<file path="src/rtl/inner_fn_issuer.sv">
// inner_fn_issuer: streams cmd_count source words through the pipelined
// inner-function unit and writes the in-order results to a destination memory.
//
// state | meaning
// IDLE  | waiting for an accepted cmd_start
// ISSUE | one source read per enabled cycle; operands follow into the unit
// DRAIN | all reads issued, collecting the remaining results
// DONE  | one-cycle cmd_done pulse, then back to IDLE
// ERROR | no result within TIMEOUT cycles; error set, back to IDLE
module inner_fn_issuer #(
   parameter int ADDR_W     = 10,
   parameter int CNT_W      = 10,
   parameter int FN_LATENCY = 13,
   parameter int TIMEOUT    = 64
) (
   input  logic              clock,
   input  logic              aclr_n,
   input  logic              clk_en,
   input  logic              cmd_start,
   input  logic [ADDR_W-1:0] cmd_src_base,
   input  logic [ADDR_W-1:0] cmd_dst_base,
   input  logic [CNT_W-1:0]  cmd_count,
   output logic              busy,
   output logic              cmd_done,
   output logic              error,
   output logic              rd_en,
   output logic [ADDR_W-1:0] rd_addr,
   input  logic [31:0]       rd_data,
   output logic              fn_start,
   output logic [31:0]       fn_dataa,
   input  logic [31:0]       fn_result,
   input  logic              fn_done,
   output logic              wr_en,
   output logic [ADDR_W-1:0] wr_addr,
   output logic [31:0]       wr_data
);

   localparam int TMO_W = $clog2(TIMEOUT + 1);

   // A nominal unit must be able to return its first result before the timer fires.
   if (TIMEOUT <= FN_LATENCY) begin : g_bad_timeout
      $error("inner_fn_issuer: TIMEOUT must exceed FN_LATENCY");
   end

   typedef enum logic [2:0] {
      S_IDLE  = 3'd0,
      S_ISSUE = 3'd1,
      S_DRAIN = 3'd2,
      S_DONE  = 3'd3,
      S_ERROR = 3'd4
   } state_t;

   state_t            state;
   state_t            state_nxt;

   logic [ADDR_W-1:0] src_base;
   logic [ADDR_W-1:0] dst_base;
   logic [CNT_W-1:0]  count_q;
   logic [CNT_W-1:0]  issued;
   logic [CNT_W-1:0]  fn_issued;
   logic [CNT_W-1:0]  returned;
   logic              rd_valid_q;
   logic              error_q;
   logic [TMO_W-1:0]  tmo_left;

   logic              in_busy;
   logic              accept;
   logic              rd_fire;
   logic              fn_fire;
   logic              wr_fire;
   logic              stall;
   logic              tmo_expire;

   // Strobe qualification, timeout detection and next-state selection.
   always_comb begin
      state_nxt  = state;
      in_busy    = (state == S_ISSUE) || (state == S_DRAIN);
      accept     = clk_en && cmd_start && (state == S_IDLE);
      rd_fire    = clk_en && (state == S_ISSUE);
      // An operand already read when the block errors out is not sent on.
      fn_fire    = clk_en && rd_valid_q && in_busy;
      wr_fire    = clk_en && fn_done && in_busy;
      stall      = clk_en && in_busy && !fn_done && (fn_issued > returned);
      tmo_expire = stall && (tmo_left <= TMO_W'(1));

      if (clk_en) begin
         case (state)
            S_IDLE: begin
               if (accept) begin
                  state_nxt = (cmd_count == '0) ? S_DONE : S_ISSUE;
               end
            end
            S_ISSUE: begin
               if (tmo_expire) begin
                  state_nxt = S_ERROR;
               end else if (issued == count_q - CNT_W'(1)) begin
                  state_nxt = S_DRAIN;
               end
            end
            S_DRAIN: begin
               if (tmo_expire) begin
                  state_nxt = S_ERROR;
               end else if (wr_fire && (returned == count_q - CNT_W'(1))) begin
                  state_nxt = S_DONE;
               end
            end
            S_DONE:  state_nxt = S_IDLE;
            S_ERROR: state_nxt = S_IDLE;
            default: state_nxt = S_IDLE;
         endcase
      end
   end

   // Output decode; all strobes derive from the async-reset state so reset kills them at once.
   always_comb begin
      busy     = in_busy;
      cmd_done = clk_en && (state == S_DONE);
      error    = error_q;
      rd_en    = rd_fire;
      rd_addr  = src_base + ADDR_W'(issued);
      fn_start = fn_fire;
      fn_dataa = rd_data;
      wr_en    = wr_fire;
      wr_addr  = dst_base + ADDR_W'(returned);
      wr_data  = fn_result;
   end

   // State register.
   always_ff @(posedge clock or negedge aclr_n) begin
      if (!aclr_n) begin
         state <= S_IDLE;
      end else if (clk_en) begin
         state <= state_nxt;
      end
   end

   // Read-valid pipeline stage: rd_data lands one cycle after rd_en.
   always_ff @(posedge clock or negedge aclr_n) begin
      if (!aclr_n) begin
         rd_valid_q <= 1'b0;
      end else if (clk_en) begin
         rd_valid_q <= rd_fire;
      end
   end

   // Command latch, issue/return counters, timeout down-counter and sticky error.
   always_ff @(posedge clock or negedge aclr_n) begin
      if (!aclr_n) begin
         src_base  <= '0;
         dst_base  <= '0;
         count_q   <= '0;
         issued    <= '0;
         fn_issued <= '0;
         returned  <= '0;
         tmo_left  <= '0;
         error_q   <= 1'b0;
      end else if (accept) begin
         src_base  <= cmd_src_base;
         dst_base  <= cmd_dst_base;
         count_q   <= cmd_count;
         issued    <= '0;
         fn_issued <= '0;
         returned  <= '0;
         tmo_left  <= TMO_W'(TIMEOUT);
         error_q   <= 1'b0;
      end else if (clk_en) begin
         if (rd_fire) begin
            issued <= issued + CNT_W'(1);
         end
         if (fn_fire) begin
            fn_issued <= fn_issued + CNT_W'(1);
         end
         if (wr_fire) begin
            returned <= returned + CNT_W'(1);
         end
         if (fn_done) begin
            tmo_left <= TMO_W'(TIMEOUT);
         end else if (stall) begin
            tmo_left <= tmo_left - TMO_W'(1);
         end
         if (tmo_expire) begin
            error_q <= 1'b1;
         end
      end
   end

endmodule
</file>
<file path="config.mk">
export PLATFORM = ihp-sg13g2
export DESIGN_NAME = inner_fn_issuer
export DESIGN_NICKNAME = d
export VERILOG_FILES = /design/src/rtl/inner_fn_issuer.sv
export SDC_FILE = /design/constraint.sdc
export NUM_CORES = 1
export LEC_CHECK = 0
export ABC_AREA = 1
export BUFFER_PORTS_ARGS = -buffer_cell sg13g2_buf_2
export CAP_MARGIN = 10
export CORE_AREA = 18 18 141 156
export DETAILED_ROUTE_END_ITERATION = 12
export DIE_AREA = 0 0 159 174
export GPL_TIMING_DRIVEN = 0
export PLACE_DENSITY = 0.78
export SLEW_MARGIN = 20
export SYNTH_ARGS = -nofsm -noshare
export SYNTH_HDL_FRONTEND = slang
export SYNTH_SLANG_ARGS = --single-unit
</file>
<file path="constraint.sdc">
create_clock -name clock -period 1.8 [get_ports clock]
set_clock_uncertainty 0.05 [all_clocks]
set_input_delay 0.27 -clock clock [delete_from_list [all_inputs] [get_ports clock]]
set_output_delay 0.27 -clock clock [all_outputs]
set_load 0.005 [all_outputs]
</file>
# Yosys cells after proc, flatten, opt, wreduce, memory -nomap -nowiden
# Cells that the tools add are included.
[op_classes]
n_addsub = 7
magnitude_cmp = 2
eq_ne = 8
muxes = 23
reduce_logical = 29
[op_table]
columns = ["cell", "n"]
rows = [
  ["2-to-1 mux 10 bit", 9],
  ["adder 10 x 1 -> 10 bit (second input constant)", 3],
  ["2-to-1 mux 7 bit", 4],
  ["adder 10 bit", 2],
  ["== test 10 bit", 2],
  ["2-to-1 mux 3 bit", 5],
  ["logical AND 1 bit", 13],
  ["> comparator 10 bit", 1],
  ["logical NOT 10 bit", 1],
  ["AND reduction 2 bit", 5],
  ["nonzero test 2 bit", 5],
  ["subtractor 10 x 1 -> 10 bit (second input constant)", 1],
  ["one-hot mux 3 bit (3 select lines)", 1],
  ["less-or-equal comparator 7 x 1 -> 1 bit (second input constant)", 1],
  ["subtractor 7 x 1 -> 7 bit (second input constant)", 1],
  ["== test 3 x 2 -> 1 bit (second input constant)", 2],
  ["!= test 3 x 2 -> 1 bit (second input constant)", 2],
  ["AND reduction 4 bit", 1],
  ["== test 3 x 1 -> 1 bit (second input constant)", 1],
  ["logical NOT 3 bit", 1],
  ["2-to-1 mux 1 bit", 3],
  ["nonzero test 3 bit", 1],
  ["2-to-1 mux 2 bit", 1],
  ["!= test 2 bit (second input constant)", 1],
  ["other kinds (2)", 2],
]
[totals]
ff_bits = 72
inputBits = 99
out_inout_bits = 90

# Logic depth before layout (Yosys ltp)
# Gate-level depths: netlist (run 1).
[depth]
depth_word = 9
mapped_depth = 17
ltp_nobuf = 17

# Worst setup path after synthesis (run 1)
# Ideal clock, no wire load.
[synth_path]
kind = "register to output"
from = "reg returned[0]"
to = "out wr_addr[9]"
arrival_ps = 1253
required_time_ps = 1480
slack_ps = 227
path_stages_with_launch = 14
path_buffers = 1
path_cell_list = "dfrbpq_1 -> buf_1 -> nand2_1 -> o21ai_1 -> nand2_1 -> o21ai_1 -> nand2_1 -> nand3_1 -> nand3_1 -> nand3_1 -> nand3_1 -> nand3_1 -> nand2_1 -> xnor2_1"
[synth_between]
elab_chain_len = 1
[synth_lines]
columns = ["item", "line_no", "text"]
rows = [
  ["start, declared", "61", "logic [CNT_W-1:0] returned;"],
  ["start signal, assigned", "174", "returned <= returned + CNT_W'(1);"],
  ["adder 10 bit", "124", "wr_addr = dst_base + ADDR_W'(returned);"],
  ["end, declared", "34", "output logic [ADDR_W-1:0] wr_addr,"],
]
# No other way between the ends.

# Worst setup path in the final report (run 1)
[layout_path]
from = "reg returned[0]"
to = "out wr_addr[2]"
# Same word-level chain as after synthesis.

==> results of run 1 <==
## flip-flops by register name, indices dropped and copies added, names as in the netlist
name,count
count_q,10
dst_base,10
error,1
fn_issued,10
issued,10
rd_valid_q,1
returned,10
src_base,10
state,3
tmo_left,7
## kinds of logic (layout without fill, tap and decap cells)
kind of cell	after synthesis	after routing	synth area share (%)
compound gates	47	47	5.523
xor+xnor	47	47	8.378
buf+inv	142	376	11.21
flops	72	72	43.32
mux	21	21	4.702
simple gates	257	257	26.87
## worst max path at each step
stage / endpoint / slack, ns / cells after the start
after global placement: wr_addr[9] / -0.06 / 14
after detailed placement: wr_addr[9] / -0.11 / 14
after global routing: wr_addr[9] / -0.36 / 13
final: wr_addr[2] / -0.16 / 14
after CTS: wr_addr[9] / -0.15 / 13
after floorplan: wr_addr[9] / 0.23 / 13
## timing repair
| action | in CTS | in global routing |
|---|---|---|
| cloned | 0 | 0 |
| setup endpoints to repair | 17 | 29 |
| setup buffers | 53 | 32 |
| gates resized for setup | 14 | 25 |
| endpoints found under the hold margin | 0 | 0 |
| pin swaps | 11 | 33 |
## power by group through the flow
stage	logic, uW	clock network (uW)	registers, uW
final	2500	1140	3150
after global placement	2050	0	3140
after floorplan	1450	0	3090
after CTS	2360	1140	3140
after global routing	2770	1220	3200
after detailed placement	2140	0	3160
## area by class of cell
cell class | count | area (um^2) | share of cell area (%)
plain buffers | 74 | 538.9 | 5.169
clock buffers | 17 | 391.9 | 3.759
clock inverters | 8 | 43.55 | 0.4177
inverters | 66 | 359.3 | 3.446
multi-input cells | 372 | 3765 | 36.11
flip-flops and latches | 72 | 3551 | 34.06
repair buffers | 211 | 1776 | 17.04
## per-layer routing
layer	up-vias	GRT usage (%)	routed length, um
Metal5	-	0	0
Metal2	2024	26.57	11460
Metal4	0	0.04899	687
Metal1	2325	-	-
Metal3	140	12.89	7789
## placed cells by master, fill, tap and decap left out
cell      instances
buf_1           149
buf_2           136
nand2_1          78
inv_1            74
dfrbpq_1         59
nor2_1           41
nand2_2          33
nand3_1          33
nor3_1           31
xnor2_1          26
o21ai_1          22
xor2_1           21
mux2_1           20
nor2_2           17
buf_8            16
a21oi_1          15
dfrbpq_2         13
a22oi_1           7
nor2b_2           5
nand2b_1          4
nor2b_1           4
nor4_1            4
or2_1             3
a21o_1            3
nand4_1           2
nor3_2            2
mux2_2            1
buf_4             1
## worst max-delay path, cell delays in order, from the launching register on
cell,delay (ns)
dfrbpq_2,0.20
nand2_2,0.05
o21ai_1,0.12
buf_1,0.09
buf_2,0.07
buf_1,0.07
buf_1,0.07
buf_1,0.07
buf_1,0.08
buf_1,0.08
buf_1,0.07
buf_1,0.06
buf_1,0.07
xor2_1,0.11
buf_2,0.09
## through the flow
stage | total power [uW] | utilization, % | std cells
after global placement | 5182 | 55.64 | 710
after detailed placement | 5301 | 56.47 | 729
final | 6786 | 62.59 | 820
after global routing | 7188 | 62.59 | 820
after CTS | 6644 | 61.45 | 804
after floorplan | 4534 | - | 586
==> metrics.yaml, run 1 <==
cts:
  postCtsHoldBufs: 0
  clock-root-buffer: "buf_4"
  cts_sinks: 72
  htreeDepth: 4
  cts_tree: "built"
  clk_pin_slew_ns: 0.03
  clk_latency_ns: 0.34
  cts_buffers: 17
  cts_buffer_depth: 2
yosys:
  yosys.area.top_type: "dfrbpq_1"
  syn_nets: 685
  syn_avg_cell_area_um2: 13.90
  synth_common_cells: "89 x nand2_1, 75 x buf_1, 72 x dfrbpq_1"
  synth_top_area_share_pct: 43.32
  syn-cell-area_mm2: 0.008143
  yosys_warnings: 1
  netlist_instances: 586
  synth.area.top_cells: "dfrbpq_1 43%, nand2_1 7.9%, buf_1 6.7%, xnor2_1 4.6%, mux2_1 4.5%"
  synth_ff_type: "dfrbpq_1"
  yosysMostFrequentCell: "nand2_1"
  seq_area_frac_synth_pct: 43.32
  synth.distinct_cells: 25
  synth.ff_latch_count: 72
worst_setup_path:
  critPathArrivalTime_ns: 1.64
  r2r-end: "state[1]$_DFFE_PN0P_"
  timing.rr.start: "count_q[0]$_DFFE_PN0P_"
  cp_data_required_time_ns: 1.48
  path_class: "flip-flop to primary output"
  worstSetupStartpoint: "returned[0]$_DFFE_PN0P_"
  r2r_cells: 13
  endpoint_kind: "primary output"
  worstPathMaxFanout: 2
  critPathLaunchType: "flip-flop"
  r2r_slack_ns: 0.03
detailed_routing:
  wire_per_inst_um: 24.32
  dr_total_vias: 4489
  first_pass_iters: 4
  drc: 0
  wirelength_mm: 19.94
  via_per_inst: 5.474
  ant_nets: 0
  initialDrtViolationCount: 236
cells_and_area:
  diodes: 0
  design_area_mm2: 0.01043
  nFillCells: 886
  nNetsFinal: 913
  drive_above_1_share_pct: 27.32
  area.growth.synth_to_final_pct: 28.03
placement:
  dp_hpwl_mm: 15.65
  place_ws_ns: -0.1107
  placed_area_mm2: 0.009406
  place.gp.congestion: 0.5952
  portBuffers: 124
power:
  clockPowerShare_pct: 16.8
  p_per_area_mw_per_mm2: 650.9
  p_switching_uw: 1973
  share_seq_of_total_power_pct: 46.5
  power_frac_comb_pct: 36.8
  swShare_pct: 29.07
  p_int_uw: 4813
  ir_worst_vdd_mv: 9.196
  p_leak_uw: 0.4497
run_status:
  status: "finished, violations left"
  violations: "fanout limit, setup timing"
worst_hold_path:
  hp-start: "cmd_dst_base[2]"
  whs_endpoint: "dst_base[2]$_DFFE_PN0P_"
  hold_class: "input pin to flip-flop"
  min_path_cells: 3
global_routing:
  grt_overflow: 0
  grt_pass1_vias: 4350
  grt_usage_pct: 9.443
  antenna_found_initial: 0
  grt_max_degree: 17
  grt_pass1_wl_mm: 29.74
die:
  num_rows: 36
  core-area_mm2: 0.01666
  die_y_um: 174
  die_area_mm2: 0.02767
  die_width_um: 159
  pin_count: 189
  nWellTaps: 0
  start_util_pct: 48.89
timing:
  finalCritPeriodShare_pct: 108.6
  fmax_mhz: 511.4
  worst_slack_ns: -0.1555
  fin_crit_ns: 1.956
  final-hold-violation-count: 0
  fin_setup_tns_ns: -0.7451
  hold_ws_ns: 0.05279
  slew-limit-headroom_pct: 88.60
  final-setup-viol-count: 7
  drv_fanout: 1
  worst_pin_slew_ns: 0.2858
  slew_violations: 0
  rsz0062_at_grt: "yes"
job:
  drv_cap: 0
Note: power is estimated with default switching activity, not from simulation.
==> run 2: changes to the inputs <==
CTS_BUF_LIST = sg13g2_buf_8   (was unset)
SKIP_CTS_REPAIR_TIMING = 1   (was unset)
==> run 2 against run 1 <==
Compared with the run above:
- die area stayed put
- largest cell class unchanged
- fmax is 2.1% higher
- count of clock-buffer cells in the layout stayed put
- clock power hardly changed
- sequential power hardly changed
- the run still ends with fanout limit, setup timing unresolved
==> metrics.yaml, run 2 (synthesis gave the netlist of run 1 again) <==
worst_hold_path:
  hold_class: "input pin to flip-flop"  # unchanged
global_routing:
  antenna_found_initial: 0  # unchanged
  grt_max_degree: 17  # unchanged
  grt_overflow: 0  # unchanged
  grt_pass1_vias: 4185  # was 4350
  grt_usage_pct: 8.927  # was 9.443%
  grt_pass1_wl_mm: 28.12  # was 29.74 mm
placement:
  dp_hpwl_mm: 15.65  # unchanged
  place.gp.congestion: 0.5952  # unchanged
  portBuffers: 124  # unchanged
cells_and_area:
  nNetsFinal: 889  # was 913
  drive_above_1_share_pct: 26.51  # was 27.32%
  final_cell_mix: "132 x buf_1, 129 x buf_2, 80 x nand2_1"  # was 149 x buf_1, 136 x buf_2, 78 x nand2_1
  final_common_cell: "buf_1"  # unchanged
  diodes: 0  # unchanged
  area.growth.synth_to_final_pct: 25.67  # was 28.03%
cts:
  clock-root-buffer: "buf_8"  # was buf_4
  cts_buffers: 17  # unchanged
  cts_sinks: 72  # unchanged
  clk_pin_slew_ns: 0.03  # about the same
  cts_buffer_depth: 2  # unchanged
  clk_latency_ns: 0.23  # was 0.34 ns
  cts_tree: "built"  # unchanged
  htreeDepth: 4  # unchanged
die:
  num_rows: 36  # unchanged
  die_area_mm2: 0.02767  # unchanged
  core-area_mm2: 0.01666  # unchanged
  die_width_um: 159  # unchanged
  pin_count: 189  # unchanged
  start_util_pct: 48.89  # unchanged
  nWellTaps: 0  # unchanged
  die_y_um: 174  # unchanged
detailed_routing:
  initialDrtViolationCount: 244  # was 236
  dr_total_vias: 4318  # was 4489
  via_per_inst: 5.425  # was 5.474
  wl_metal4_um: 938  # was 687 um
  wl_metal2_mm: 10.78  # was 11.46 mm
  routed-wl-metal3_mm: 7.568  # was 7.789 mm
  drc: 0  # unchanged
  wire_per_inst_um: 24.25  # was 24.32 um
  wirelength_mm: 19.30  # was 19.94 mm
  ant_nets: 0  # unchanged
  first_pass_iters: 4  # unchanged
worst_setup_path:
  critPathArrivalTime_ns: 1.60  # was 1.64 ns
  endpoint_kind: "primary output"  # unchanged
  path_class: "flip-flop to primary output"  # unchanged
  worstPathMaxFanout: 3  # was 2
  cp_data_required_time_ns: 1.48  # about the same
  critPathLaunchType: "flip-flop"  # unchanged
timing:
  rsz0062_at_grt: "yes"  # unchanged
  fmax_mhz: 522.0  # was 511.4 MHz
  finalCritPeriodShare_pct: 106.4  # was 108.6%
  worst_pin_slew_ns: 0.2632  # was 0.2858 ns
  fin_crit_ns: 1.916  # was 1.956 ns
  final-setup-viol-count: 5  # was 7
  slew-limit-headroom_pct: 89.51  # was 88.60%
  drv_fanout: 1  # unchanged
  fin_setup_tns_ns: -0.2788  # was -0.7451 ns
  worst_slack_ns: -0.1159  # was -0.1555 ns
  final-hold-violation-count: 0  # unchanged
  slew_violations: 0  # unchanged
power:
  p_per_area_mw_per_mm2: 649.8  # was 650.9 mW/mm^2
  p_leak_uw: 0.4591  # was 0.4497 uW
  ir_worst_vdd_mv: 15.87  # was 9.196 mV
  power_uw: 6650  # was 6786 uW
run_status:
  violations: "fanout limit, setup timing"  # unchanged
  status: "finished, violations left"  # unchanged
job:
  drv_cap: 0  # unchanged
-- run 2: changes by cell type in the layout (fill, tap and decap cells not counted), sizes merged --
cell	delta
buf	-24
-- run 2: cell type report --
class,count,area (um^2)
Buffer,74,538.9
Sequential cell,72,3547
Clock buffer,17,401.0
Inverter,66,359.3
Multi-Input combinational cell,372,3754
Fill cell,900,6423
Timing Repair Buffer,187,1589
Clock inverter,8,43.55
-- run 2: final timing paths --
kind / startpoint / endpoint / slack (ns) / cells past startpoint
max in group asynchronous: aclr_n / dst_base[5]$_DFFE_PN0P_ / 0.73 / 4
hold reg to reg: tmo_left[2]$_DFFE_PN0P_ / tmo_left[2]$_DFFE_PN0P_ / 0.25 / 2
hold / removal: cmd_dst_base[2] / dst_base[2]$_DFFE_PN0P_ / 0.17 / 3
min in group asynchronous: aclr_n / returned[9]$_DFFE_PN0P_ / 0.33 / 2
setup reg to reg: count_q[0]$_DFFE_PN0P_ / state[2]$_DFFE_PN0P_ / 0.06 / 12
setup / recovery: issued[0]$_DFFE_PN0P_ / rd_addr[9] / -0.12 / 13
-- run 2: per-layer routing --
| metal | GRT usage, % | up-vias | share of wire (%) |
|---|---|---|---|
| Metal4 | 0 | 3 | 4.9 |
| Metal1 | - | 2285 | - |
| Metal2 | 24.41 | 1904 | 56 |
| Metal3 | 12.75 | 126 | 39 |
| Metal5 | 0 | - | 0.067 |
-- run 2: critical path, cell delays in order, from the launching register on --
cell and delay, ns:
dfrbpq_2 0.19, nand2_2 0.07, o21ai_1 0.15, nand2_1 0.09
o21ai_1 0.08, nand2_1 0.10, nand3_1 0.06, nand3_1 0.12
nand3_1 0.07, nand3_1 0.12, nand3_1 0.07, nand2_1 0.06
xnor2_1 0.10, buf_2 0.08
-- run 2: stage by stage --
| step | worst slack [ns] | hold slack, ns | util [%] | instances | area (um^2) |
|---|---|---|---|---|---|
| final | -0.1159 | 0.1687 | 61.44 | 796 | 10230 |
| after detailed placement | -0.1107 | 0.2460 | 56.47 | 729 | 9406 |
| after global placement | -0.06249 | 0.2379 | 55.64 | 710 | 9268 |
| after floorplan | 0.2272 | 0.2253 | - | 586 | 8143 |
| after global routing | -0.3133 | 0.1514 | 61.44 | 796 | 10230 |
| after CTS | -0.3594 | 0.1558 | 59.14 | 754 | 9850 |
-- run 2: power by group --
| part | internal (uW) | switching (uW) |
|---|---|---|
| logic | 1140 | 1210 |
| registers | 2900 | 253 |
| clock network | 699 | 444 |
==> run 3: changes to the inputs <==
SKIP_CTS_REPAIR_TIMING = unset   (was 1)
==> run 3 against run 2 <==
Compared with the run above:
- clock power about the same
- via count up 2.4%
- combinational power up 5%
- first-iteration DRC count down 5.3%
- the flow still finishes with violations (fanout limit, setup timing)
- sequential power about the same
- cell count up 2.9%
- final area up 1.5%
- register-to-register slack about the same
- non-clock buffer count up 23
- sequential share of layout area down 0.49 points
==> metrics.yaml, run 3 (synthesis gave the netlist of run 1 again) <==
run_status:
  status: "finished, violations left"  # unchanged
  violations: "fanout limit, setup timing"  # unchanged
timing:
  hold_ws_ns: 0.1686  # was 0.1687 ns
  slew-limit-headroom_pct: 88.24  # was 89.51%
  fin_crit_ns: 1.838  # was 1.916 ns
  slew_violations: 0  # unchanged
  worst_pin_slew_ns: 0.2950  # was 0.2632 ns
  final-hold-violation-count: 0  # unchanged
  worst_slack_ns: -0.03753  # was -0.1159 ns
  rsz0062_at_grt: "yes"  # unchanged
  fin_setup_tns_ns: -0.05950  # was -0.2788 ns
  fmax_mhz: 544.2  # was 522.0 MHz
  finalCritPeriodShare_pct: 102.1  # was 106.4%
  drv_fanout: 1  # unchanged
  final-setup-viol-count: 2  # was 5
cells_and_area:
  drive_above_1_share_pct: 25.89  # was 26.51%
  fin_util_pct: 62.39  # was 61.44%
  multi_input_area_mm2: 0.003739  # was 0.003754 mm^2
  regArea_mm2: 0.003551  # was 0.003547 mm^2
  nNetsFinal: 912  # was 889
  final_cells: 819  # was 796
  final_common_cell: "buf_1"  # unchanged
  final_cell_mix: "154 x buf_1, 130 x buf_2, 82 x nand2_1"  # was 132 x buf_1, 129 x buf_2, 80 x nand2_1
  diodes: 0  # unchanged
  area.growth.synth_to_final_pct: 27.61  # was 25.67%
  nFillCells: 889  # was 900
detailed_routing:
  wire_per_inst_um: 24.05  # was 24.25 um
  wirelength_mm: 19.70  # was 19.30 mm
  routed-wl-metal3_mm: 7.689  # was 7.568 mm
  dr_total_vias: 4420  # was 4318
  first_pass_iters: 4  # unchanged
  ant_nets: 0  # unchanged
  wl_metal4_um: 817  # was 938 um
  drc: 0  # unchanged
  initialDrtViolationCount: 231  # was 244
  wl_metal2_mm: 11.19  # was 10.78 mm
  via_per_inst: 5.397  # was 5.425
global_routing:
  antenna_found_initial: 0  # unchanged
  grt_max_degree: 17  # unchanged
  grt_usage_pct: 9.404  # was 8.927%
  busiest_layer: "Metal2"  # unchanged
  grt_pass1_vias: 4339  # was 4185
  use_metal3_pct: 13.01  # was 12.75%
  grt_util_metal4_pct: 0.04899  # was 0%
  grtUsagemetal2_pct: 26.22  # was 24.41%
  grt_overflow: 0  # unchanged
  grt_pass1_wl_mm: 29.61  # was 28.12 mm
power:
  p_leak_uw: 0.4512  # was 0.4591 uW
  p_per_area_mw_per_mm2: 650.9  # was 649.8 mW/mm^2
  power_uw: 6764  # was 6650 uW
  ir_worst_vdd_mv: 11.03  # was 15.87 mV
worst_setup_path:
  worstPathMaxFanout: 2  # was 3
  critPathSlowestCell: "dfrbpq_2"  # unchanged
  endpoint_kind: "primary output"  # unchanged
  critPathLaunchType: "flip-flop"  # unchanged
  cp_cell_sequence: "nand2_2 -> o21ai_1 -> buf_1 -> buf_2 -> buf_1 -> buf_1 -> buf_1 -> buf_1 -> buf_1 -> buf_1 -> buf_1 -> buf_1 -> xor2_1 -> buf_2"  # was nand2_2 -> o21ai_1 -> nand2_1 -> o21ai_1 -> nand2_1 -> nand3_1 -> nand3_1 -> nand3_1 -> nand3_1 -> nand3_1 -> nand2_1 -> xnor2_1 -> buf_2
  cp_data_required_time_ns: 1.48  # about the same
  critPathArrivalTime_ns: 1.52  # was 1.60 ns
  crit_top_cell: "buf_1"  # was nand3_1
  cp_num_buf_inv: 11  # was 1
  path_class: "flip-flop to primary output"  # unchanged
  critical_path.top_delay_family: "buffers and inverters"  # was simple AND/OR/NAND/NOR gates
  max_stage_delay_ns: 0.19  # about the same
cts:
  clk_latency_ns: 0.23  # about the same
  clk_pin_slew_ns: 0.03  # about the same
  htreeDepth: 4  # unchanged
  cts_sinks: 72  # unchanged
  cts_buffers: 17  # unchanged
  cts_tree: "built"  # unchanged
  clock-root-buffer: "buf_8"  # unchanged
  cts_buffer_depth: 2  # unchanged
die:
  die_width_um: 159  # unchanged
  core-area_mm2: 0.01666  # unchanged
  pin_count: 189  # unchanged
  num_rows: 36  # unchanged
  start_util_pct: 48.89  # unchanged
  die_area_mm2: 0.02767  # unchanged
  die_y_um: 174  # unchanged
  nWellTaps: 0  # unchanged
placement:
  place.gp.congestion: 0.5952  # unchanged
  place_inst: 729  # unchanged
  dp_hpwl_mm: 15.65  # unchanged
  portBuffers: 124  # unchanged
job:
  drv_cap: 0  # unchanged
worst_hold_path:
  hold_class: "input pin to flip-flop"  # unchanged
==> run 3: cell count changes in the layout (fill, tap and decap cells not counted), sizes merged <==
cell  change
buf      +23
==> run 3: through the flow <==
stage                     area, um^2  setup slack, ns
after floorplan                 8143           0.2272
after global placement          9268         -0.06249
after detailed placement        9406          -0.1107
after CTS                      10250         -0.03663
after global routing           10390          -0.2212
final                          10390         -0.03753
==> run 3: final timing paths <==
check / to / cells after the start / slack (ns) / start
max in group asynchronous: dst_base[4]$_DFFE_PN0P_ / 4 / 0.70 / aclr_n
min: dst_base[2]$_DFFE_PN0P_ / 3 / 0.17 / cmd_dst_base[2]
max reg2reg: returned[9]$_DFFE_PN0P_ / 16 / 0.06 / state[0]$_DFFE_PN0P_
min reg2reg: tmo_left[2]$_DFFE_PN0P_ / 2 / 0.25 / tmo_left[2]$_DFFE_PN0P_
max: wr_addr[2] / 14 / -0.04 / dst_base[0]$_DFFE_PN0P_
min in group asynchronous: returned[9]$_DFFE_PN0P_ / 2 / 0.33 / aclr_n
==> run 3: area by class of cell <==
type | count | share of cell area [%]
Timing Repair Buffer | 210 | 16.92
Clock buffer | 17 | 3.859
Inverter | 66 | 3.457
Sequential cell | 72 | 34.17
Clock inverter | 8 | 0.4191
Buffer | 74 | 5.186
Multi-Input combinational cell | 372 | 35.99
==> run 3: worst min-delay path: stages <==
cell     delay (ns)
buf_2          0.06
nand2_1        0.03
o21ai_1        0.05
==> run 3: per-layer routing <==
metal | vias to the layer above | part of all wire, %
Metal5 | - | 0
Metal4 | 0 | 4.1
Metal3 | 127 | 39
Metal2 | 1963 | 57
Metal1 | 2330 | -
==> run 3: power breakdown <==
group | switching (uW) | internal, uW
clock | 447 | 699
sequential | 250 | 2910
combinational | 1240 | 1220
==> run 3: timing repair <==
item	CTS	global route
hold endpoints to repair	0	0
hold buffers	0	0
setup buffers	53	27
endpoints found under the setup margin	15	26
pin swaps	11	30
gates resized for setup	13	14
